[src/rtl/mem_wb_stage.sv]
// Memory access and M->W pipeline register: drives a req/ack data memory port,
// stalls IF..M while an access is outstanding and forces completion after a timeout.
module mem_wb_stage (
  input  logic        clk,
  input  logic        rst_n,
  input  logic        ValidM,
  input  logic        RegWriteM,
  input  logic        MemtoRegM,
  input  logic        MemReadM,
  input  logic        MemWriteM,
  input  logic        SignedM,
  input  logic [1:0]  SizeM,
  input  logic [31:0] ALUOutM,
  input  logic [31:0] WriteDataM,
  input  logic [4:0]  WriteRegM,
  output logic        DMemReq,
  output logic        DMemWe,
  output logic [31:0] DMemAddr,
  output logic [31:0] DMemWData,
  output logic [3:0]  DMemBe,
  input  logic [31:0] DMemRData,
  input  logic        DMemAck,
  output logic        StallM,
  output logic        MemErrW,
  output logic        RegWriteW,
  output logic        MemtoRegW,
  output logic [31:0] ReadDataW,
  output logic [31:0] ALUOutW,
  output logic [4:0]  WriteRegW,
  output logic        dbgState,
  output logic [7:0]  dbgWaitCnt
);

  // Handshake: DMemReq stays high (with address/data/byte enables stable, since
  // M is frozen by StallM) until a cycle in which DMemAck=1; that cycle completes
  // the access. DMemAck seen while DMemReq=0 carries no meaning and is dropped.

  typedef enum logic {S_IDLE = 1'b0, S_WAIT = 1'b1} state_t;

  localparam logic [1:0] SZ_HALF = 2'b01;
  localparam logic [1:0] SZ_BYTE = 2'b10;
  localparam logic [7:0] WAIT_LIMIT = 8'hFF;

  state_t      state;
  state_t      nextState;
  logic [7:0]  waitCnt;
  logic        memOp;
  logic        memReq;
  logic        ackSeen;
  logic        timeout;
  logic        stall;
  logic [3:0]  byteEn;
  logic [31:0] storeData;
  logic [31:0] loadData;
  logic [7:0]  loadByte;
  logic [15:0] loadHalf;

  assign memOp = ValidM & (MemReadM | MemWriteM);

  // State register and wait counter
  always_ff @(posedge clk or negedge rst_n) begin
    if (!rst_n) begin
      state   <= S_IDLE;
      waitCnt <= 8'd0;
    end else begin
      state   <= nextState;
      waitCnt <= (state == S_WAIT && nextState == S_WAIT) ? waitCnt + 8'd1 : 8'd0;
    end
  end

  // Next-state logic
  always_comb begin
    nextState = state;
    case (state)
      S_IDLE: if (memOp && !ackSeen) nextState = S_WAIT;
      S_WAIT: if (ackSeen || timeout) nextState = S_IDLE;
      default: nextState = S_IDLE;
    endcase
  end

  // Outputs: everything is gated by rst_n so a reset mid-access drops the request at once
  always_comb begin
    memReq  = 1'b0;
    ackSeen = 1'b0;
    timeout = 1'b0;
    stall   = 1'b0;
    if (rst_n) begin
      memReq  = (state == S_WAIT) ? 1'b1 : memOp;
      ackSeen = DMemAck & memReq;
      timeout = (state == S_WAIT) & (waitCnt == WAIT_LIMIT) & ~ackSeen;
      stall   = memReq & ~ackSeen & ~timeout;
    end
  end

  assign DMemReq    = memReq;
  assign DMemWe     = memReq & MemWriteM;
  assign StallM     = stall;
  assign DMemAddr   = {ALUOutM[31:2], 2'b00};
  assign DMemBe     = byteEn;
  assign DMemWData  = storeData;
  assign dbgState   = state;
  assign dbgWaitCnt = waitCnt;

  // Byte enables and store lane replication
  always_comb begin
    byteEn    = 4'b1111;
    storeData = WriteDataM;
    case (SizeM)
      SZ_HALF: begin
        byteEn    = ALUOutM[1] ? 4'b1100 : 4'b0011;
        storeData = {2{WriteDataM[15:0]}};
      end
      SZ_BYTE: begin
        case (ALUOutM[1:0])
          2'b00:   byteEn = 4'b0001;
          2'b01:   byteEn = 4'b0010;
          2'b10:   byteEn = 4'b0100;
          default: byteEn = 4'b1000;
        endcase
        storeData = {4{WriteDataM[7:0]}};
      end
      default: begin
        byteEn    = 4'b1111;
        storeData = WriteDataM;
      end
    endcase
  end

  // Load lane selection and extension
  always_comb begin
    case (ALUOutM[1:0])
      2'b00:   loadByte = DMemRData[7:0];
      2'b01:   loadByte = DMemRData[15:8];
      2'b10:   loadByte = DMemRData[23:16];
      default: loadByte = DMemRData[31:24];
    endcase
    loadHalf = ALUOutM[1] ? DMemRData[31:16] : DMemRData[15:0];
    case (SizeM)
      SZ_HALF: loadData = {{16{SignedM & loadHalf[15]}}, loadHalf};
      SZ_BYTE: loadData = {{24{SignedM & loadByte[7]}}, loadByte};
      default: loadData = DMemRData;
    endcase
  end

  // W pipeline register: bubbles while stalled, error flag on forced completion
  always_ff @(posedge clk or negedge rst_n) begin
    if (!rst_n) begin
      RegWriteW <= 1'b0;
      MemtoRegW <= 1'b0;
      MemErrW   <= 1'b0;
      ReadDataW <= 32'd0;
      ALUOutW   <= 32'd0;
      WriteRegW <= 5'd0;
    end else if (stall) begin
      RegWriteW <= 1'b0;
      MemtoRegW <= 1'b0;
      MemErrW   <= 1'b0;
    end else begin
      RegWriteW <= RegWriteM & ValidM & ~timeout;
      MemtoRegW <= MemtoRegM;
      MemErrW   <= timeout;
      ALUOutW   <= ALUOutM;
      WriteRegW <= WriteRegM;
      if (ackSeen) begin
        ReadDataW <= loadData;
      end else if (timeout) begin
        ReadDataW <= 32'd0;
      end
    end
  end

endmodule

[config.mk]
export PLATFORM = ihp-sg13g2
export DESIGN_NAME = mem_wb_stage
export DESIGN_NICKNAME = d
export VERILOG_FILES = /design/src/rtl/mem_wb_stage.sv
export SDC_FILE = /design/constraint.sdc
export NUM_CORES = 1
export LEC_CHECK = 0
export BUFFER_PORTS_ARGS = -buffer_cell sg13g2_buf_2
export CELL_PAD_IN_SITES_DETAIL_PLACEMENT = 1
export CELL_PAD_IN_SITES_GLOBAL_PLACEMENT = 1
export CORE_MARGIN = 24
export CORE_UTILIZATION = 37
export DETAILED_ROUTE_END_ITERATION = 6
export MAX_ROUTING_LAYER = Metal4
export PLACE_DENSITY = 0.88
export SETUP_SLACK_MARGIN = 0.15
export SLEW_MARGIN = 25
export SYNTH_ARGS = -nofsm -noshare
export SYNTH_HDL_FRONTEND = slang
export SYNTH_SLANG_ARGS = --single-unit
[constraint.sdc]
create_clock -name clk -period 1.38 [get_ports clk]
set_input_delay 0.069 -clock clk [delete_from_list [all_inputs] [get_ports clk]]
set_output_delay 0.069 -clock clk [all_outputs]
set_load 0.005 [all_outputs]
== Yosys cells after proc, flatten, opt, wreduce, memory -nomap -nowiden ==
Cells that the tools add are included.

* Logic and storage cells: 59
* Flip-flop bits (word level): 81
* Output and inout port bits: 152

* Bitwise logic cells: 17
* $add $sub $neg: 1
* Muxes and demuxes: 21
* Reduce and logical (&&, ||, !) cells: 7
* Equality and inequality tests: 5

{| class="wikitable"
|+ Operators by type and width
! cell !! count
|-
| $pmux W32 S2 || 2
|-
| $mux W32 || 2
|-
| $pmux W8 S3 || 1
|-
| $mux W16 || 1
|-
| $pmux W4 S3 || 1
|-
| $and A1 B1 Y1 || 11
|-
| $mux W1 || 10
|-
| $add A8 B1 Y8 const B || 1
|-
| $eq A8 B8 Y1 const B || 1
|-
| $mux W8 || 1
|-
| $pmux W4 S2 || 1
|-
| $not A1 Y1 || 5
|-
| $eq A2 B1 Y1 const B || 2
|-
| $eq A2 B2 Y1 const B || 2
|-
| $mux W4 || 1
|-
| $logic_and A1 B1 Y1 || 2
|-
| $logic_not A2 Y1 || 1
|-
| $pmux W1 S2 || 1
|-
| $reduce_and A2 Y1 || 1
|-
| $reduce_bool A2 Y1 || 1
|-
| $logic_not A1 Y1 || 1
|-
| $logic_or A1 B1 Y1 || 1
|-
| $or A1 B1 Y1 || 1
|}

== Longest topological paths before layout ==
Gate-level depths: netlist of the first run.

* Word-level depth: 12
* Mapped depth: 8

== Worst setup path after synthesis of the first run ==
OpenSTA, ideal clock, no wires.

* Path kind: reg-to-reg
* Start point: reg waitCnt[1] (netlist: dbgWaitCnt[1])
* End point: reg ALUOutW[10]
* Cell stages (with the launch flop): 8
* Buffers on the path: 3
* Required time: 1.258 ns
* Period minus slack after synthesis: 1.151 ns
* Data arrival time: 1.030 ns
* Setup slack: 0.229 ns
* Cell sequence: dfrbpq_1 -> and4_1 -> buf_8 -> nand4_1 -> nand2_2 -> buf_8 -> buf_16 -> mux2_1

* Longest elaborated chain between the ends: 6

{| class="wikitable"
|+ RTL lines
! what !! RTL line !! RTL
|-
| from (decl) || 46 || <nowiki>logic [7:0] waitCnt;</nowiki>
|-
| from (signal assigned) || 67 || <nowiki>waitCnt <= (state == S_WAIT && nextState == S_WAIT) ? waitCnt + 8'd1 : 8'd0;</nowiki>
|-
| $eq A8 B8 Y1 || 90 || <nowiki>timeout = (state == S_WAIT) & (waitCnt == WAIT_LIMIT) & ~ackSeen;</nowiki>
|-
| $and A1 B1 Y1 (2 in a row) || 90 ||
|-
| $not A1 Y1 || 91 || <nowiki>stall = memReq & ~ackSeen & ~timeout;</nowiki>
|-
| $and A1 B1 Y1 || 91 ||
|-
| $mux W1 || 87 || <nowiki>if (rst_n) begin</nowiki>
|-
| to (signal assigned) || 162 || <nowiki>ALUOutW <= ALUOutM;</nowiki>
|-
| to (decl) || 28 || <nowiki>output logic [31:0] ALUOutW,</nowiki>
|}

No other way between the ends.
A chain may end at the register's enable or synchronous reset.

== Worst setup path in the final report of the first run ==
* Start point: reg waitCnt[2] (netlist: dbgWaitCnt[2])
* End point: reg waitCnt[6] (netlist: dbgWaitCnt[6])

* Longest elaborated chain between the ends: 9
* Elaborated cells between the ends (all ways): 10

{| class="wikitable"
|+ RTL lines
! what !! RTL line !! RTL
|-
| $eq A8 B8 Y1 || 90 ||
|-
| $and A1 B1 Y1 (2 in a row) || 90 ||
|-
| $mux W1 || 87 ||
|-
| $logic_or A1 B1 Y1 || 76 || <nowiki>S_WAIT: if (ackSeen || timeout) nextState = S_IDLE;</nowiki>
|-
| $mux W1 || 76 ||
|-
| $pmux W1 S2 || 74 || <nowiki>case (state)</nowiki>
|-
| $logic_and A1 B1 Y1 || 67 ||
|-
| $mux W8 * || 67 ||
|}

Mark *: on every way between the ends. The rest lies on a longest branch, timed or not.

==> metrics.csv, run 1 <==
metric,value,unit
H-tree Lvls,4,
Tmin final,1406,ps
hold path depth,3,
Core ar.,22500,um^2
Mapped Cells,506,
IO Port Bufs,261,
Clock Latency Late Sink,300,ps
most frequent cells in the layout,"buf_2 (270), dfrbpq_1 (74), mux2_1 (61), buf_1 (61), o21ai_1 (54)",
Ports,264,
die width,201.1,um
final WL,37.57,mm
first-pass GRT wire length,47.89,mm
WL Metal3,16.61,mm
Worst Setup Start Kind,flop,
routed length on Metal4,1.989,mm
vias in the first global route,5481,
CTS tree,built,
Placer Congestion,0.7823,
reg2reg start,dbgWaitCnt[2]$_DFF_PN0_,
GRT Overall Usage,15.09,%
Crit. End Element,flop,
Sum Neg Setup Slack,-45.96,ps
Metal2 Wirelength,18.98,mm
CP Class,reg2reg,
Finished Layout Cells,851,
path depth of the worst reg2reg path,8,
Worst Path Required,1550,ps
cts bufs inserted,17,
RSZ-0062 raised after global routing,true,
CTS sink cnt,81,
drt first pass iters,5,
reg2reg end,dbgWaitCnt[6]$_DFF_PN0_,
flop2flop setup slack,-30,ps
maximum VDD drop,0.01768,V
"commonest non-fill, non-tap cell in the layout",buf_2,
fraction of layout cells with a size suffix above 1,39.25,%
P_leak,631.3,nW
DR DRC count,0,
Synth Cell Area,8673,um^2
Peak Freq,711.4,MHz
pin count of the biggest net entering global routing,17,
Die Span Y,201.1,um
Synth Flop Type,dfrbpq_1,
clock skew,10.61,ps
maximum root-to-sink buffer count,2,
final hold violation count,0,
YS warnings,1,
final net count,950,
failing checks,"max-fanout violations, negative setup slack",
Yosys cell types,33,
cell area power density,612.3,nW/um^2
Initial Utilization,38.54,%
max-fanout violation count,1,
vias per cell,6.443,
CP arrival,1570,ps
n_diodes,0,
final setup fails,2,
grt ovf,0,
Post-DP HPWL,24.40,mm
Max-slew headroom,83.15,%
Routed Antenna Nets,0,
worst-path fanout max,7,
register area share after synthesis,45.76,%
root buffer cell,buf_8,
DR WL/cell,44.15,um
worst setup margin,-25.69,ps
worst-margin pin slew,422.4,ps
Mapped Avg Cell Area,17.14,um^2
hold_sp,DMemRData[21],
Max-Cap Viols,0,
via count,5483,
Worst Hold Class,in2reg,
TAP cells,0,
FP Rows,39,
"Clk pin slew, worst setup/hold paths",30,ps
area growth from synthesis to layout,48.20,%
status,"complete, but fails checks",
synthesized flop and latch total,81,
final slew viol count,0,
die area,40440,um^2
hold path endpoint,ReadDataW[5]$_DFFE_PN0P_,
antenna violations before repair,0,
DRT iter0 DRCs,471,
Cells after DPL,747,
period utilisation layout,101.9,%
## critical path: stages (launching register included)
cell      delay [ps]
dfrbpq_2         190
and4_1           180
buf_1            180
nand4_1          160
buf_2            170
nand3_1           60
buf_4            120
buf_1            120
nor2_1            80
## through the flow
stage / instance area (um^2) / worst slack (ps) / power [mW] / util [%] / hold slack, ps
floorplan: 8680 / 228.6 / 4.210 / - / 135.2
global placement: 10720 / 170.1 / 4.839 / 47.66 / 225.4
detailed placement: 10720 / 27.79 / 4.896 / 47.66 / 228.9
CTS: 12360 / 131.2 / 7.586 / 54.92 / 14.01
global route: 12850 / -104.0 / 8.077 / 57.12 / 19.32
finish: 12850 / -25.69 / 7.870 / 57.12 / 11.58
## cells in the mapped netlist (12+ instances only)
master / number / area, um^2
a21oi_1: 17 / 154.2
a22oi_1: 24 / 260.4
and2_1: 32 / 290.3
buf_1: 52 / 377.4
buf_2: 18 / 163.3
dfrbpq_1: 81 / 3968
mux2_1: 61 / 1107
nand2_1: 21 / 152.4
nand2b_1: 12 / 108.9
nand3_1: 29 / 263.1
nor2_1: 20 / 145.2
nor3_1: 18 / 163.3
o21ai_1: 54 / 489.9
## per-layer routing
layer   share of wire (%)  global-route usage [%]
Metal2                 51                   27.59
Metal5                  0                       -
Metal4                5.3                  0.6430
Metal3                 44                   16.60
## power breakdown
group	switching (mW)	internal, mW	total (mW)
Combinational	0.740	0.741	1.48
Sequential	0.153	3.54	3.69
Clock	0.926	1.77	2.69
## state kept, by name, summed over array words and instances (netlist names)
signal      cells
WriteRegW       5
MemErrW         1
RegWriteW       1
dbgState        1
ReadDataW      32
dbgWaitCnt      8
ALUOutW        32
MemtoRegW       1
## worst max path at each step
stage	start	slack, ps	cells after the start	to
6_report	dbgWaitCnt[2]$_DFF_PN0_	-30	8	dbgWaitCnt[6]$_DFF_PN0_
5_1_grt	dbgWaitCnt[2]$_DFF_PN0_	-100	8	dbgWaitCnt[6]$_DFF_PN0_
4_1_cts	dbgWaitCnt[5]$_DFF_PN0_	130	7	StallM
3_5_place_dp	dbgState$_DFF_PN0_	30	6	ReadDataW[14]$_DFFE_PN0P_
3_3_place_gp	dbgWaitCnt[0]$_DFF_PN0_	170	7	ReadDataW[6]$_DFFE_PN0P_
2_1_floorplan	dbgWaitCnt[1]$_DFF_PN0_	230	7	ALUOutW[10]$_DFFE_PN0N_
## repair_timing
| item | in CTS | in global routing |
|---|---|---|
| endpoints found under the setup margin | 43 | 76 |
| hold buffers | 42 | 0 |
| resized for setup | 10 | 43 |
| hold endpoints to repair | 42 | 0 |
| pin swaps | 2 | 6 |
| setup buffers | 13 | 17 |
## area by class of cell
cell class / count / area [um^2]
flip-flops and latches: 81 / 3981
clock buffers: 17 / 749.3
clock inverters: 15 / 81.65
inverters: 5 / 39.92
multi-input cells: 335 / 3825
fillers: 1476 / 9649
tie cells: 2 / 14.52
repair buffers: 396 / 4162
## logic make-up after synthesis
| kind of cell | synth area share [%] |
|---|---|
| XOR/XNOR | 1.339 |
| flip-flops | 45.76 |
| AO/OA/AOI/OAI | 10.76 |
| other | 0.08369 |
| buffers and inverters | 10.19 |
| AND/OR/NAND/NOR | 17.03 |
| multiplexers | 14.83 |
Note: power is estimated with default switching activity, not from simulation.
==> run 2: changes to the inputs <==
--- a/config.mk
+++ b/config.mk
@@ -13,6 +13,7 @@
 export DETAILED_ROUTE_END_ITERATION = 6
 export MAX_ROUTING_LAYER = Metal4
 export PLACE_DENSITY = 0.88
+export RECOVER_POWER = 25
 export SETUP_SLACK_MARGIN = 0.15
 export SLEW_MARGIN = 25
 export SYNTH_ARGS = -nofsm -noshare
==> run 2 against run 1 <==
Sequential share of layout area up 0.092 points. The run still ends with max-fanout violations, negative setup slack unresolved. Utilization is 0.17 points lower. Setup slack barely moved. Cell area decreased by 0.30%. Die area stayed put. Cell count did not move. Largest power group unchanged. Maximum frequency is essentially flat. Clock power about the same. Register-to-register slack hardly changed. Hold slack improved by 8.1 ps. Count of clock-buffer cells in the layout is the same.
==> metrics.csv, run 2 (synthesis gave the netlist of run 1 again) <==
metric,value,unit,change
CP Cell Sequence,and4_1 > buf_1 > nand4_1 > buf_2 > nand3_1 > buf_4 > buf_1 > nor2_1,,
Core ar.,22500,um^2,unchanged
final net count,950,,unchanged
via count,5482,,-0.018%
cts bufs inserted,17,,unchanged
vias in the first global route,5481,,unchanged
clock skew,10.81,ps,+0.2028 ps
Metal2 Wirelength,19.00,mm,+0.14%
DR WL/cell,44.14,um,about the same
H-tree Lvls,4,,unchanged
worst-margin pin slew,416.4,ps,-6.059 ps
Placer Congestion,0.7823,,unchanged
pin count of the biggest net entering global routing,17,,unchanged
CP Class,reg2reg,,
Crit. End Element,flop,,
DR DRC count,0,,unchanged
TAP cells,0,,unchanged
hold path depth,3,,unchanged
Routed Antenna Nets,0,,unchanged
cell area power density,613.5,nW/um^2,+0.21%
Initial Utilization,38.54,%,unchanged
Clock Latency Late Sink,300,ps,about the same
flop2flop setup slack,-30,ps,about the same
WL Metal3,16.62,mm,about the same
period utilisation layout,101.9,%,about the same
failing checks,"max-fanout violations, negative setup slack",,
IO Port Bufs,261,,unchanged
final core occ,56.95,%,-0.17 points
reg2reg end,dbgWaitCnt[6]$_DFF_PN0_,,
"commonest non-fill, non-tap cell in the layout",buf_2,,
maximum VDD drop,0.01774,V,+0.32%
root buffer cell,buf_8,,
maximum root-to-sink buffer count,2,,unchanged
vias per cell,6.442,,about the same
Max-Cap Viols,0,,unchanged
Worst Setup Start Kind,flop,,
Max-slew headroom,83.39,%,+0.24 points
Ports,264,,unchanged
P_leak,630.9,nW,about the same
Max stage delay on crit path,190,ps,about the same
status,"complete, but fails checks",,
worst setup margin,-25.94,ps,-0.2513 ps
Peak Freq,711.3,MHz,about the same
max-fanout violation count,1,,unchanged
Post-DP HPWL,24.40,mm,unchanged
DRT iter0 DRCs,472,,+0.21%
CP arrival,1570,ps,about the same
final hold violation count,0,,unchanged
fraction of layout cells with a size suffix above 1,36.78,%,-2.5 points
final WL,37.57,mm,about the same
n_diodes,0,,unchanged
reg2reg start,dbgWaitCnt[2]$_DFF_PN0_,,
die width,201.1,um,unchanged
CP endpoint,dbgWaitCnt[6]$_DFF_PN0_,,
origin of the worst setup path,dbgWaitCnt[2]$_DFF_PN0_,,
Cells after DPL,747,,unchanged
Tmin final,1406,ps,+0.2513 ps
worst-path fanout max,7,,unchanged
CTS tree,built,,
"Clk pin slew, worst setup/hold paths",30,ps,about the same
routed length on Metal4,1.945,mm,-2.2%
antenna violations before repair,0,,unchanged
most frequent cells in the layout,"buf_2 (249), buf_1 (82), dfrbpq_1 (74)",,
CTS sink cnt,81,,unchanged
Critical-path top delay cell,dfrbpq_2,,
Worst path most repeated cell,buf_1,,
first-pass GRT wire length,47.89,mm,unchanged
Worst Path Required,1550,ps,about the same
Worst Hold Class,in2reg,,
final setup fails,2,,unchanged
path depth of the worst reg2reg path,8,,unchanged
grt ovf,0,,unchanged
area growth from synthesis to layout,47.76,%,
RSZ-0062 raised after global routing,true,,
fill cell count,1490,,+0.95%
FP Rows,39,,unchanged
Die Span Y,201.1,um,unchanged
GRT Overall Usage,15.09,%,unchanged
die area,40440,um^2,unchanged
final slew viol count,0,,unchanged
drt first pass iters,5,,unchanged
Finished Layout Cells,851,,unchanged
run 2: worst max-delay path: cells and delay by family, from the launching register on:
kind,cells,cell delay (ps)
buffers and inverters,4,580
and+or+nand+nor,4,490
DFF,1,190
run 2: how the worst min path moves through the flow:
| stage | from | endpoint |
|---|---|---|
| global placement | MemtoRegM | MemtoRegW$_DFF_PN0_ |
| global route | DMemRData[21] | ReadDataW[5]$_DFFE_PN0P_ |
| CTS | DMemRData[21] | ReadDataW[5]$_DFFE_PN0P_ |
| floorplan | DMemAck | MemErrW$_DFF_PN0_ |
| detailed placement | MemtoRegM | MemtoRegW$_DFF_PN0_ |
| finish | DMemRData[21] | ReadDataW[5]$_DFFE_PN0P_ |
run 2: layout make-up:
cell class	count	area [um^2]	share of cell area, %
tie	2	14.52	0.1133
multi-input combinational	335	3825	29.85
timing repair buffer	396	4124	32.18
clock buffer	17	749.3	5.847
sequential	81	3981	31.06
clock inverter	15	81.65	0.6371
inverter	5	39.92	0.3115
run 2: metrics by stage:
stage | power (mW) | TNS, ps | setup WS [ps] | cell area, um^2 | hold slack [ps]
after floorplan | 4.210 | 0 | 228.6 | 8680 | 135.2
after global placement | 4.839 | 0 | 170.1 | 10720 | 225.4
after detailed placement | 4.896 | 0 | 27.79 | 10720 | 228.9
after CTS | 7.586 | 0 | 131.2 | 12360 | 14.01
after global routing | 8.066 | -384.0 | -104.0 | 12820 | 19.32
final | 7.863 | -41.94 | -25.94 | 12820 | 19.65
run 2: what timing repair did:
item / CTS / global route
pin swaps: 2 / 6
hold buffers: 42 / 0
endpoints found under the hold margin: 42 / 0
setup endpoints to repair: 43 / 76
setup buffers: 13 / 17
resized for setup: 10 / 43
run 2: layer usage:
| metal | global-route usage, % | share of wire, % | vias up |
|---|---|---|---|
| Metal2 | 27.59 | 51 | 2755 |
| Metal5 | - | 0 | - |
| Metal1 | - | - | 2475 |
| Metal4 | 0.6430 | 5.2 | 0 |
| Metal3 | 16.60 | 44 | 252 |
run 2: where the power goes:
group          switching [mW]  internal (mW)  total, mW
combinational           0.740          0.730       1.47
sequential              0.154           3.54       3.69
clock                   0.929           1.77       2.70
total                    1.82           6.04       7.86
==> run 3: changes to the inputs <==
--- a/config.mk
+++ b/config.mk
@@ -11,10 +11,10 @@
 export CORE_MARGIN = 24
 export CORE_UTILIZATION = 37
 export DETAILED_ROUTE_END_ITERATION = 6
+export GPL_ROUTABILITY_DRIVEN = 0
 export MAX_ROUTING_LAYER = Metal4
 export PLACE_DENSITY = 0.88
 export RECOVER_POWER = 25
-export SETUP_SLACK_MARGIN = 0.15
 export SLEW_MARGIN = 25
 export SYNTH_ARGS = -nofsm -noshare
 export SYNTH_HDL_FRONTEND = slang
==> run 3 against run 2 <==
The flow still finishes with violations (max-fanout violations, negative setup slack). Via count is 2.6% lower. Setup slack lost 50 ps. Combinational power down 6%. Sequential share of layout area is 1.1 points higher. Critical path type is now in2reg. Largest power group unchanged. Highest routed layer unchanged.
==> metrics.csv, run 3 (synthesis gave the netlist of run 1 again) <==
metric,value,unit,change
maximum root-to-sink buffer count,2,,unchanged
"Clk pin slew, worst setup/hold paths",30,ps,about the same
final WL,35.94,mm,-4.3%
n_diodes,0,,unchanged
worst slack at placement,27.79,ps,unchanged
Total Power,7.727,mW,-1.7%
P_leak,651.6,nW,+3.3%
grt ovf,0,,unchanged
vias per cell,6.364,,-1.2%
failing checks,"max-fanout violations, negative setup slack",,
DRT iter0 DRCs,449,,-4.9%
CP Cell Sequence,dlygate4sd3_1 > buf_2 > o21ai_1 > buf_1 > buf_1 > nor3_2 > buf_2 > o21ai_1 > o21ai_1,,
cts bufs inserted,17,,unchanged
drt first pass iters,5,,unchanged
final slew viol count,0,,unchanged
Post-DP HPWL,24.40,mm,unchanged
Max-slew headroom,83.62,%,+0.23 points
vias in the first global route,5332,,-2.7%
CP arrival,1590,ps,+20 ps
via count,5339,,-2.6%
worst-margin pin slew,410.7,ps,-5.674 ps
cell area power density,624.5,nW/um^2,+1.8%
root buffer cell,buf_8,,
Worst Hold Class,in2reg,,
worst setup margin,-76.19,ps,-50.26 ps
DR DRC count,0,,unchanged
die width,201.1,um,unchanged
CTS sink cnt,81,,unchanged
"commonest non-fill, non-tap cell in the layout",buf_2,,
final net count,938,,-1.3%
max-fanout violation count,1,,unchanged
Worst Path Required,1520,ps,-30 ps
Die Span Y,201.1,um,unchanged
period utilisation layout,105.5,%,+3.6 points
Min Hold Slack,13.76,ps,-5.889 ps
IO Port Bufs,261,,unchanged
H-tree Lvls,4,,unchanged
Core ar.,22500,um^2,unchanged
antenna violations before repair,0,,unchanged
Clock Latency Late Sink,300,ps,about the same
Critical-path top delay cell,dlygate4sd3_1,,
area growth from synthesis to layout,42.68,%,
clock skew,12.93,ps,+2.121 ps
DR WL/cell,42.84,um,-3.0%
final hold violation count,0,,unchanged
Worst Setup Start Kind,input pin,,
Crit. End Element,flop,,
Initial Utilization,38.54,%,unchanged
fraction of layout cells with a size suffix above 1,34.56,%,-2.2 points
Sum Neg Setup Slack,-337.2,ps,-295.3 ps
maximum VDD drop,0.01111,V,-37%
Ports,264,,unchanged
CTS tree,built,,
worst-path fanout max,7,,unchanged
Peak Freq,686.7,MHz,-3.5%
Top delay family on crit path,buffers and inverters,,
CP Class,in2reg,,
status,"complete, but fails checks",,
Worst Path Buf+Inv,5,,+1
FP Rows,39,,unchanged
final core occ,54.99,%,-2.0 points
Routed Antenna Nets,0,,unchanged
Max stage delay on crit path,390,ps,+200 ps
first-pass GRT wire length,46.14,mm,-3.6%
GRT Overall Usage,14.53,%,-0.56 points
pin count of the biggest net entering global routing,17,,unchanged
Tmin final,1456,ps,+50.26 ps
die area,40440,um^2,unchanged
final setup fails,12,,+10
Max-Cap Viols,0,,unchanged
most frequent cells in the layout,"buf_2 (248), buf_1 (90), dfrbpq_1 (76)",,
TAP cells,0,,unchanged
Worst path most repeated cell,o21ai_1,,
==> run 3: cell types whose count changed in the layout (fill, tap and decap cells not counted), moves of 2 or more <==
cell      previous run  this run
dfrbpq_1            74        76
dfrbpq_2             7         5
buf_16              20        17
buf_4                5         0
buf_1               82        90
buf_8               15         4
==> run 3: worst min-delay path, stage by stage <==
cell and delay (ps):
buf_2 70, a21oi_1 70, a22oi_1 60
==> run 3: metrics by stage <==
step           instance area (um^2)  std cells
6_report                      12370        839
5_1_grt                       12370        839
4_1_cts                       12270        825
3_5_place_dp                  10720        747
3_3_place_gp                  10720        747
2_1_floorplan                  8680        507
==> run 3: path summary, 6_finish.rpt <==
kind / from / slack [ps] / cells after the start / to
max: rst_n / -80 / 9 / ReadDataW[17]$_DFFE_PN0P_
min: DMemRData[21] / 10 / 3 / ReadDataW[5]$_DFFE_PN0P_
max reg2reg: dbgWaitCnt[3]$_DFF_PN0_ / -40 / 7 / ReadDataW[17]$_DFFE_PN0P_
min reg2reg: ReadDataW[11]$_DFFE_PN0P_ / 290 / 2 / ReadDataW[11]$_DFFE_PN0P_
max in group asynchronous: rst_n / 90 / 5 / ReadDataW[7]$_DFFE_PN0P_
min in group asynchronous: rst_n / 440 / 2 / dbgWaitCnt[3]$_DFF_PN0_
==> run 3: what timing repair did <==
item | CTS | global route
hold buffers | 42 | 0
setup buffers | 4 | 15
resized for setup | 0 | 13
pin swaps | 1 | 4
setup endpoints to repair | 1 | 55
endpoints found under the hold margin | 42 | 0
==> run 3: power by group <==
part	total [mW]	internal, mW	switching, mW
Combinational	1.38	0.677	0.701
Clock	2.66	1.77	0.888
Sequential	3.69	3.54	0.152
==> run 3: layer usage <==
layer	global-route usage (%)	wire, um	vias up
Metal2	26.26	18380	2663
Metal3	16.25	15960	223
Metal1	-	-	2453
Metal5	-	0	-
Metal4	0.5765	1599	0
==> run 3: cell type report <==
class | count | area, um^2
clock inverter | 15 | 81.65
inverter | 5 | 29.03
fill | 1514 | 10130
timing repair buffer | 384 | 3705
tie | 2 | 14.52
clock buffer | 17 | 749.3
sequential | 81 | 3977
multi-input combinational | 335 | 3817
